===== src/rtl/kw_arb_stream_mux_if.sv =====
// Stream bundle for kw_arb_stream_mux: N source channels merged onto one output
// channel, plus the arbiter status lines.
interface kw_arb_stream_mux_if #(
  parameter int N = 4,
  parameter int W = 32
);
  localparam int IDW = $clog2(N);

  logic [N-1:0]   in_valid;
  logic [N-1:0]   in_ready;
  logic [N*W-1:0] in_data;
  logic [N-1:0]   in_last;
  logic           out_valid;
  logic           out_ready;
  logic [W-1:0]   out_data;
  logic           out_last;
  logic [IDW-1:0] out_id;
  logic [N-1:0]   grant;
  logic           busy;

  modport slave (
    input  in_valid, in_data, in_last, out_ready,
    output in_ready, out_valid, out_data, out_last, out_id, grant, busy
  );

  modport master (
    output in_valid, in_data, in_last, out_ready,
    input  in_ready, out_valid, out_data, out_last, out_id, grant, busy
  );
endinterface


===== src/rtl/kw_arb_stream_mux.sv =====
// Packet-locked round-robin stream multiplexer: N sources onto one stream.
// Define KW_ARB_STREAM_MUX_OREG_EN to add a registered 2-entry skid buffer on the output.
module kw_arb_stream_mux #(
  parameter int N = 4,
  parameter int W = 32
) (
  input  logic                 clock,
  input  logic                 reset_n,
  kw_arb_stream_mux_if.slave   bus
);
  localparam int IDW = $clog2(N);
  localparam int DW  = IDW + 1;

  typedef enum logic {IDLE, LOCK} state_t;

  state_t         state_reg;
  logic [IDW-1:0] ptr_reg;
  logic [N-1:0]   grant_reg;

  logic [DW-1:0]  rr_dist [N];
  logic [N-1:0]   rr_grant;
  logic [N-1:0]   grant;
  logic           sel_valid;
  logic           sel_last;
  logic [W-1:0]   sel_data;
  logic [IDW-1:0] sel_id;
  logic [IDW-1:0] ptr_next;
  logic           accept;
  logic           take;
  logic           take_last;

  // A source wins when it is valid and no other valid source sits closer to ptr.
  generate
    for (genvar gi = 0; gi < N; gi++) begin : g_src
      logic [N-1:0] beaten;
      assign rr_dist[gi] = (IDW'(gi) >= ptr_reg) ? DW'(gi) - {1'b0, ptr_reg}
                                                 : DW'(gi + N) - {1'b0, ptr_reg};
      for (genvar gj = 0; gj < N; gj++) begin : g_cmp
        if (gj == gi) begin : g_self
          assign beaten[gj] = 1'b0;
        end else begin : g_other
          assign beaten[gj] = bus.in_valid[gj] & (rr_dist[gj] < rr_dist[gi]);
        end
      end
      assign rr_grant[gi] = bus.in_valid[gi] & ~|beaten;
    end
  endgenerate

  assign grant = !reset_n ? '0 : ((state_reg == LOCK) ? grant_reg : rr_grant);

  always_comb begin
    sel_data = '0;
    sel_id   = '0;
    for (int i = 0; i < N; i++) begin
      sel_data = sel_data | (bus.in_data[i*W +: W] & {W{grant[i]}});
      if (grant[i]) sel_id = sel_id | IDW'(i);
    end
  end

  assign sel_valid = |(grant & bus.in_valid);
  assign sel_last  = |(grant & bus.in_last);
  assign take      = sel_valid & accept;
  assign take_last = take & sel_last;
  assign ptr_next  = (sel_id == IDW'(N - 1)) ? '0 : sel_id + IDW'(1);

  assign bus.in_ready = grant & {N{accept}};
  assign bus.grant    = grant;
  assign bus.busy     = (state_reg == LOCK);

  always_ff @(posedge clock or negedge reset_n) begin
    if (!reset_n) begin
      state_reg <= IDLE;
      ptr_reg   <= '0;
      grant_reg <= '0;
    end else begin
      case (state_reg)
        IDLE: begin
          if (sel_valid && !take_last) begin
            state_reg <= LOCK;
            grant_reg <= grant;
          end
        end
        LOCK: begin
          if (take_last) begin
            state_reg <= IDLE;
            grant_reg <= '0;
          end
        end
        default: state_reg <= IDLE;
      endcase
      if (take_last) ptr_reg <= ptr_next;
    end
  end

`ifdef KW_ARB_STREAM_MUX_OREG_EN
  logic           out_valid_reg;
  logic [W-1:0]   out_data_reg;
  logic           out_last_reg;
  logic [IDW-1:0] out_id_reg;
  logic           skid_valid_reg;
  logic [W-1:0]   skid_data_reg;
  logic           skid_last_reg;
  logic [IDW-1:0] skid_id_reg;

  // Sources see only the registered "skid empty" flag, never out_ready.
  assign accept = ~skid_valid_reg;

  always_ff @(posedge clock or negedge reset_n) begin
    if (!reset_n) begin
      out_valid_reg  <= 1'b0;
      out_data_reg   <= '0;
      out_last_reg   <= 1'b0;
      out_id_reg     <= '0;
      skid_valid_reg <= 1'b0;
      skid_data_reg  <= '0;
      skid_last_reg  <= 1'b0;
      skid_id_reg    <= '0;
    end else if (!skid_valid_reg) begin
      if (out_valid_reg && !bus.out_ready) begin
        if (take) begin
          skid_valid_reg <= 1'b1;
          skid_data_reg  <= sel_data;
          skid_last_reg  <= sel_last;
          skid_id_reg    <= sel_id;
        end
      end else begin
        out_valid_reg <= take;
        if (take) begin
          out_data_reg <= sel_data;
          out_last_reg <= sel_last;
          out_id_reg   <= sel_id;
        end
      end
    end else if (bus.out_ready) begin
      out_valid_reg  <= 1'b1;
      out_data_reg   <= skid_data_reg;
      out_last_reg   <= skid_last_reg;
      out_id_reg     <= skid_id_reg;
      skid_valid_reg <= 1'b0;
    end
  end

  assign bus.out_valid = out_valid_reg;
  assign bus.out_data  = out_data_reg;
  assign bus.out_last  = out_last_reg;
  assign bus.out_id    = out_id_reg;
`else
  assign accept        = bus.out_ready;
  assign bus.out_valid = sel_valid;
  assign bus.out_data  = sel_data;
  assign bus.out_last  = sel_last;
  assign bus.out_id    = sel_id;
`endif
endmodule

===== src/flat_wrapper.sv =====
// flat-port wrapper written by rule: the top's interface ports become plain ports
module kw_arb_stream_mux_flat 
#(
  parameter int N = 4,
  parameter int W = 32
)
  (clock, reset_n, bus_in_valid, bus_in_data, bus_in_last, bus_out_ready, bus_in_ready, bus_out_valid, bus_out_data, bus_out_last, bus_out_id, bus_grant, bus_busy);
  kw_arb_stream_mux_if #(.N(N), .W(W)) bus_i ();
  input  logic clock;
  input  logic reset_n;
  input wire logic [$bits(bus_i.in_valid)-1:0] bus_in_valid;
  input wire logic [$bits(bus_i.in_data)-1:0] bus_in_data;
  input wire logic [$bits(bus_i.in_last)-1:0] bus_in_last;
  input wire logic [$bits(bus_i.out_ready)-1:0] bus_out_ready;
  output wire logic [$bits(bus_i.in_ready)-1:0] bus_in_ready;
  output wire logic [$bits(bus_i.out_valid)-1:0] bus_out_valid;
  output wire logic [$bits(bus_i.out_data)-1:0] bus_out_data;
  output wire logic [$bits(bus_i.out_last)-1:0] bus_out_last;
  output wire logic [$bits(bus_i.out_id)-1:0] bus_out_id;
  output wire logic [$bits(bus_i.grant)-1:0] bus_grant;
  output wire logic [$bits(bus_i.busy)-1:0] bus_busy;
  assign bus_i.in_valid = bus_in_valid;
  assign bus_i.in_data = bus_in_data;
  assign bus_i.in_last = bus_in_last;
  assign bus_i.out_ready = bus_out_ready;
  assign bus_in_ready = bus_i.in_ready;
  assign bus_out_valid = bus_i.out_valid;
  assign bus_out_data = bus_i.out_data;
  assign bus_out_last = bus_i.out_last;
  assign bus_out_id = bus_i.out_id;
  assign bus_grant = bus_i.grant;
  assign bus_busy = bus_i.busy;
  kw_arb_stream_mux #(.N(N), .W(W)) u_core (.clock(clock), .reset_n(reset_n), .bus(bus_i));
endmodule

===== config.mk =====
export PLATFORM = asap7
export DESIGN_NAME = kw_arb_stream_mux_flat
export DESIGN_NICKNAME = d
export VERILOG_FILES = /design/src/rtl/kw_arb_stream_mux_if.sv /design/src/rtl/kw_arb_stream_mux.sv /design/src/flat_wrapper.sv
export SDC_FILE = /design/constraint.sdc
export NUM_CORES = 1
export LEC_CHECK = 0
export ABC_AREA = 1
export BUFFER_PORTS_ARGS = -buffer_cell BUFx3_ASAP7_75t_R
export CAP_MARGIN = 20
export CELL_PAD_IN_SITES_DETAIL_PLACEMENT = 2
export CELL_PAD_IN_SITES_GLOBAL_PLACEMENT = 2
export CORE_MARGIN = 2
export CORE_UTILIZATION = 20
export CORNER = WC
export DETAILED_ROUTE_END_ITERATION = 16
export PLACE_DENSITY_LB_ADDON = 0.1
export SETUP_SLACK_MARGIN = 30.0
export SLEW_MARGIN = 10
export SYNTH_ARGS = -nofsm -noshare
export SYNTH_HDL_FRONTEND = slang
export SYNTH_SLANG_ARGS = --single-unit

===== constraint.sdc =====
# times in ps, capacitances in fF
create_clock -name clock -period 1130 [get_ports clock]
set_clock_uncertainty 15 [all_clocks]
set_input_delay 56.5 -clock clock [delete_from_list [all_inputs] [get_ports clock]]
set_output_delay 56.5 -clock clock [all_outputs]
set_load 10 [all_outputs]

==> run metrics, run 1 <==
Peak VDD IR 1.79 mV; dpl hpwl ~1100 µm; Sequential cell area 2.65 µm²; WP data required 1059 ps; Worst Tran Pin Value 196 ps; fin util 36.6%; main combinational cell family by area after synthesis compound AO/OA/AOI/OAI gates; vias per cell roughly 6.6; count of final setup violators 0; clk root buf BUFx2; post-route ant nets 0; register bit count reported by yosys 7; power per standard cell area between 4000 and 5000 mW/mm²; first-iteration detailed-routing DRC count approximately 110; Via Count approximately 2,800; DIE WIDTH 14.5 µm; status complete, no violations; Routed Wire Length 1290 µm; CTS tree built; Reg clk slew, reported paths 24 ps; max reg flops 4; M3 WL 445 µm; M2 wire length 333 µm; routed len/inst 3.04 µm; vias in the first global route 2,899; simple-gate share of the synthesized area around a fifth; Core Area 107 µm²; Total GRT Usage ~7.2%; Initial Utilization 20.6%; M4 wire length 231 µm; Overall Power about 0.00019 W; GRT Residual Overflow 0; setup TNS 0 ps; first-pass GRT wire length approximately 1800 µm; Die ar. about 210 µm²; Slew Viols, Final 0; Tcrit/Tclk final between 60% and 70%; Fillers ~690; CP max FO 29; drt first pass iters 4; cts bufs inserted 3; GPL Wtd Cong about 0.57; reg2reg start u_core.ptr_reg[1]; Async S/R FF share, synth between 90% and 100%; design area between 30 and 40 µm²; Post-route DRC 0; Yosys Warn Count 1; Startpoint Class flop; Seq/Total Area, Yosys 12.1%; xor/xnor share of the synthesized area 1.52%; Post-synth top flop DFFASRHQNx1; Synth area leader AO221x1; CTS Sinks 7; CP Capture Type primary output; Synth top area share 21.2%; number of setup buffers added after CTS 0; Final nets 488; synthesized area 22.0 µm²; Worst Setup SP u_core.ptr_reg[1]; post-placement cell area slightly below 40 µm²; max cap viols 0; fmax 1.36 GHz; share of cells above drive strength 1 60.9%; number of diodes 0; Commonest cells post-synth AO221x1 (32), AO22x1 (32), BUFx2 (15); critical path arrival 661 ps; clock buffer depth 2; RSZ-0062 raised after global routing no; leakage 525 nW; area delta synth->final 78.0%; synthesized-area fraction occupied by adder cells 0%; Slew headroom approximately two fifths; Die Y-Extent 14.5 µm; largest net degree at the start of global routing 38; Clock Latency Late Sink 55 ps; Cells after Synth approximately 170; maximum level of the CTS H-tree 1; synth top area cells AO221x1 (21%), AO22x1 (19%), DFFASRHQNx1 (12%); Post-Syn Area per Cell 0.129 µm²; final hold viol count 0; post-synthesis compound-gate area fraction 54.3%; Period minus WS final 733 ps; Ports 184; Crit Path Category flop to primary output; Cell Rows 38; min-delay worst type input port to async pin; Port Buffer Count 183; area occupied by multi-input gates about 17 µm²; synth unique cells 28
[power breakdown]
group | internal, W | total, W | switching, W
clock | 0.00000277 | 0.00000501 | 0.00000224
sequential | 0.00000927 | 0.0000146 | 0.00000532
combinational | 0.0000577 | 0.000170 | 0.000112
total | 0.0000698 | 0.000190 | 0.000119
[metal layers]
metal | share of wire [%] | GRT usage, % | vias to the layer above
M1 | - | - | 1024
M2 | 26 | 10.6 | 1395
M3 | 35 | 11.1 | 244
M4 | 18 | 6.93 | 148
M5 | 22 | 8.33 | 0
M6 | 0 | 0 | 0
M7 | 0 | 0 | -
[layout by cell type (no fill, tap or decap)]
cell and instances:
XOR2x1 1, AOI21x1 9, AO221x1 32, NOR2x1 3, NAND3x1 8, BUFx2 10
OR2x2 2, AND2x2 7, OAI21x1 9, NAND3x2 1, XOR2x2 1, DFFASRHQNx1 7
AO21x1 4, INVx6 1, INVx3 1, INVx1 8, NOR3x1 1, BUFx3 183
AOI22x1 3, NAND2x1 12, AO22x1 32, NOR2x2 1, NAND2x2 3, TIEHIx1 7
OA21x2 2
[final cells by class]
cell class                 instances  share of cell area [%]
clock buffer                       4                   0.745
inverter                          10                    1.38
multi-input combinational        131                    42.7
sequential                         7                    6.78
tap                               76                    5.66
tie                                7                   0.782
timing repair buffer             189                    42.0
[worst max-delay path, cell delays in order (launching register included)]
cell and delay [ps]:
DFFASRHQNx1 161, INVx6 36, OAI21x1 37, NAND3x1 26, AOI21x1 71, BUFx2 115, AOI22x1 58, NAND2x2 40
BUFx3 56
[cell families after synthesis]
family / after synthesis
other cells: 1
simple gates: 38
flops: 7
compound gates: 91
buf+inv: 32
xor+xnor: 2
[worst paths after layout]
| check | slack [ps] | end | depth (start not counted) |
|---|---|---|---|
| setup / recovery | 397 | bus_out_valid | 8 |
| hold / removal | 20 | u_core.grant_reg[2] | 3 |
| setup reg to reg | 423 | u_core.grant_reg[3] | 11 |
| hold reg to reg | 69 | u_core.grant_reg[1] | 1 |
| max in group asynchronous | 1026 | u_core.grant_reg[3] | 4 |
| min in group clock | 62 | u_core.grant_reg[0] | 4 |
[per-stage QoR]
step                      cells  worst slack [ps]  hold slack, ps
after floorplan             177               576            13.3
after global placement      417               418            38.5
after detailed placement    417               410            38.7
after CTS                   424               385            19.3
after global routing        424               359            21.8
final                       424               397            20.2
[repair_timing]
action / CTS / global route
hold buffers: 3 / 0
gates resized for setup: 0 / 0
setup endpoints to repair: 0 / 0
hold endpoints to repair: 7 / 0
Note: power is estimated with default switching activity, not from simulation.
==> inputs of run 2 (changes only) <==
- ABC_AREA: 1 -> 0
- CORE_UTILIZATION: 20 -> 16
- clock period: 1130 -> 590 ps (I/O delays scaled with it)
==> run 2 against run 1 <==
  * Clock power increased to 2.5 times the previous value
  * Routed wire length increased by 12%
  * Core utilization decreased by 3.3 points
  * Register-to-register slack got worse by 390 ps
==> run metrics, run 2 <==
M3 WL 560 µm (was 445 µm); dpl hpwl 1210 µm (was 1140 µm); most frequent cell after synthesis AO21x1; Synth top area share 27.3% (was 21.2%); Port Buffer Count 183 (unchanged); synthesized area 20.5 µm² (was 22.0 µm²); fmax 1.76 GHz; Cell Rows 41 (was 38); RSZ-0062 raised after global routing yes (was no); area delta synth->final 102% (was 78.0%); CTS Sinks 7 (unchanged); min-delay worst type input port to async pin (unchanged); Seq/Total Area, Yosys 13.0% (was 12.1%); WP data required 546 ps (was 1059 ps); Die ar. 235 µm² (was 210 µm²); vias in the first global route 2,913 (was 2,899); M4 wire length 192 µm (was 231 µm); number of diodes 0 (unchanged); Startpoint Class flop (unchanged); Async S/R FF share, synth 100% (unchanged); Via Count 2,974 (was 2,811); status complete, no violations (unchanged); M2 wire length 437 µm (was 333 µm); Worst Setup SP u_core.bus.busy (was u_core.ptr_reg[1]); max reg flops 4 (unchanged); post-route ant nets 0 (unchanged); DIE WIDTH 15.3 µm (was 14.5 µm); final hold viol count 0 (unchanged); CP cell instances BUFx3, BUFx6f, BUFx3, OA21x2, AND2x4, BUFx12f, AO222x2, AO21x1, BUFx4f (was INVx6, OAI21x1, NAND3x1, AOI21x1, BUFx2, AOI22x1, NAND2x2, BUFx3); fin util 33.3% (was 36.6%); Tcrit/Tclk final 96.5%; Slew Viols, Final 0 (unchanged); FF-to-FF End u_core.grant_reg[3] (unchanged); setup TNS 0 ps (unchanged); Slew headroom 70.8% (was 38.8%); first-pass GRT wire length 1940 µm (was 1840 µm); Post-synth top flop DFFASRHQNx1 (unchanged); clk root buf BUFx4 (was BUFx2); maximum level of the CTS H-tree 1 (unchanged); Post-Syn Area per Cell 0.119 µm² (was 0.129 µm²); Total GRT Usage 6.93% (was 7.24%); Crit Path Category flop to primary output (unchanged); Sequential Power Share 6.0% (was 7.7%); Reg clk slew, reported paths 19 ps (was 24 ps); max cap viols 0 (unchanged); Period minus WS final 569 ps; GPL Wtd Cong 0.551 (was 0.569); biggest cell delay along the critical path 93 ps (was 161 ps); Initial Utilization 16.5% (was 20.6%); Worst Tran Pin Value 93.5 ps (was 196 ps); routed len/inst 3.17 µm (was 3.04 µm); post-placement cell area 38.2 µm² (was 38.7 µm²); synth top area cells AO222x2 (27%), AO21x1 (17%), DFFASRHQNx1 (13%) (was AO221x1 (21%), AO22x1 (19%), DFFASRHQNx1 (12%)); vias per cell 6.55 (was 6.63); critical path arrival 525 ps (was 661 ps); slowest stage cell on the critical path DFFASRHQNx1 (unchanged); synth unique cells 25 (was 28); design area 41.4 µm² (was 39.2 µm²); Die Y-Extent 15.3 µm (was 14.5 µm); commonest non-fill, non-tap cell in the layout BUFx3 (unchanged); Net Sw Power 0.000228 W (was 0.000119 W); Ports 184 (unchanged); Comb power frac 91.0% (was 89.6%); power per standard cell area 9930 mW/mm² (was 4840 mW/mm²); Final nets 512 (was 488); largest net degree at the start of global routing 35 (was 38); cts bufs inserted 3 (unchanged); r2r setup slk 38 ps (was 423 ps); Commonest cells post-synth AO21x1 (39), AO222x2 (32), BUFx2 (15) (was AO221x1 (32), AO22x1 (32), BUFx2 (15)); commonest non-fill, non-tap cells in the layout BUFx3 (175), AO21x1 (38), AO222x2 (32) (was BUFx3 (183), AO22x1 (32), AO221x1 (32)); Peak VDD IR 4.04 mV (was 1.79 mV); clock power share 3.1% (was 2.6%); internal power 0.000182 W (was 0.0000698 W); Yosys Warn Count 1 (unchanged); Clock Latency Late Sink 65 ps (was 55 ps); CTS tree built (unchanged); leakage 541 nW (was 525 nW); Switching Share 55.6% (was 62.9%); Synth area leader AO222x2 (was AO221x1); Post-route DRC 0 (unchanged); worst r2r path cells 8 (was 11); CP Capture Type primary output (unchanged); CP most frequent cell BUFx3; count of final setup violators 0 (unchanged); clock buffer depth 2 (unchanged); Fillers 758 (was 691); Routed Wire Length 1440 µm (was 1290 µm); register bit count reported by yosys 7 (unchanged); first-iteration detailed-routing DRC count 70 (was 106); CP max FO 20 (was 29); share of cells above drive strength 1 72.8% (was 60.9%); drt first pass iters 2 (was 4); GRT Residual Overflow 0 (unchanged); reg2reg start u_core.ptr_reg[0] (was u_core.ptr_reg[1]); Core Area 124 µm² (was 107 µm²); Cells after Synth 172 (was 171)
[run 2: cell types whose count changed after synthesis, sizes merged, moves of 7 or more]
| cell | change |
|---|---|
| AO221 | -29 |
| NAND2 | -11 |
| AND3 | +7 |
| AO222 | +32 |
| AO21 | +35 |
| AO22 | -32 |
| NAND3 | -8 |
[run 2: worst max-delay path, delay by kind of cell (launching register included)]
kind                   cells  cell delay [ps]
buffers and inverters      5              173
AO/OA/AOI/OAI              3              147
flip-flops                 1               93
AND/OR/NAND/NOR            1               37
[run 2: cells by family (layout without fill, tap and decap cells)]
logic type	Yosys count	in the layout	synth area share [%]
AO/OA/AOI/OAI	91	91	56.2
XOR/XNOR	1	1	0.783
buffers and inverters	31	225	11.6
flip-flops	7	7	13.0
other	1	7	0.214
AND/OR/NAND/NOR	41	41	18.3
[run 2: per-layer routing]
metal / vias to the layer above / GRT usage [%] / share of wire (%)
M2: 1494 / 11.8 / 30
M1: 1093 / - / -
M3: 235 / 12.4 / 39
M6: 0 / 0 / 0
M7: - / 0 / 0
M5: 2 / 6.08 / 17
M4: 150 / 4.44 / 13
[run 2: worst max-delay path by stage]
stage                  endpoint  slack [ps]  depth (start not counted)
2_1_floorplan  bus_out_data[25]          36                          8
3_3_place_gp   bus_out_data[30]          49                          8
3_5_place_dp   bus_out_data[27]          45                          8
4_1_cts        bus_out_data[27]          20                          9
5_1_grt        bus_out_data[16]           6                          7
6_report        bus_out_data[8]          21                          9
[run 2: what timing repair did]
action	in CTS	in global routing
setup buffers	16	0
gates resized for setup	31	7
cloned	1	0
endpoints found under the setup margin	35	40
hold buffers	2	0
endpoints found under the hold margin	7	0
pin swaps	3	1
[run 2: power groups by stage]
stage	Sequential [W]	Combinational (W)	Clock [W]
2_1_floorplan	0.0000232	0.000265	0
3_3_place_gp	0.0000267	0.000345	0
3_5_place_dp	0.0000266	0.000344	0
4_1_cts	0.0000245	0.000376	0.0000127
5_1_grt	0.0000251	0.000387	0.0000133
6_report	0.0000245	0.000374	0.0000126
[run 2: area by class of cell]
class,count,area [µm²],share of cell area (%)
Tie cell,7,0.306,0.740
Multi-Input combinational cell,133,15.6,37.7
Sequential cell,7,2.65,6.41
Timing Repair Buffer,211,19.6,47.4
Tap cell,82,2.39,5.78
Inverter,10,0.452,1.09
Clock buffer,4,0.379,0.916
[run 2: metrics by stage]
step	setup slack (ps)	hold slack (ps)	total power [W]	instances
floorplan	35.8	-13.7	0.000288	178
global placement	48.7	19.4	0.000372	431
detailed placement	44.9	19.8	0.000371	431
CTS	20.1	10.0	0.000413	454
global route	5.86	13.0	0.000425	454
finish	20.7	9.88	0.000411	454
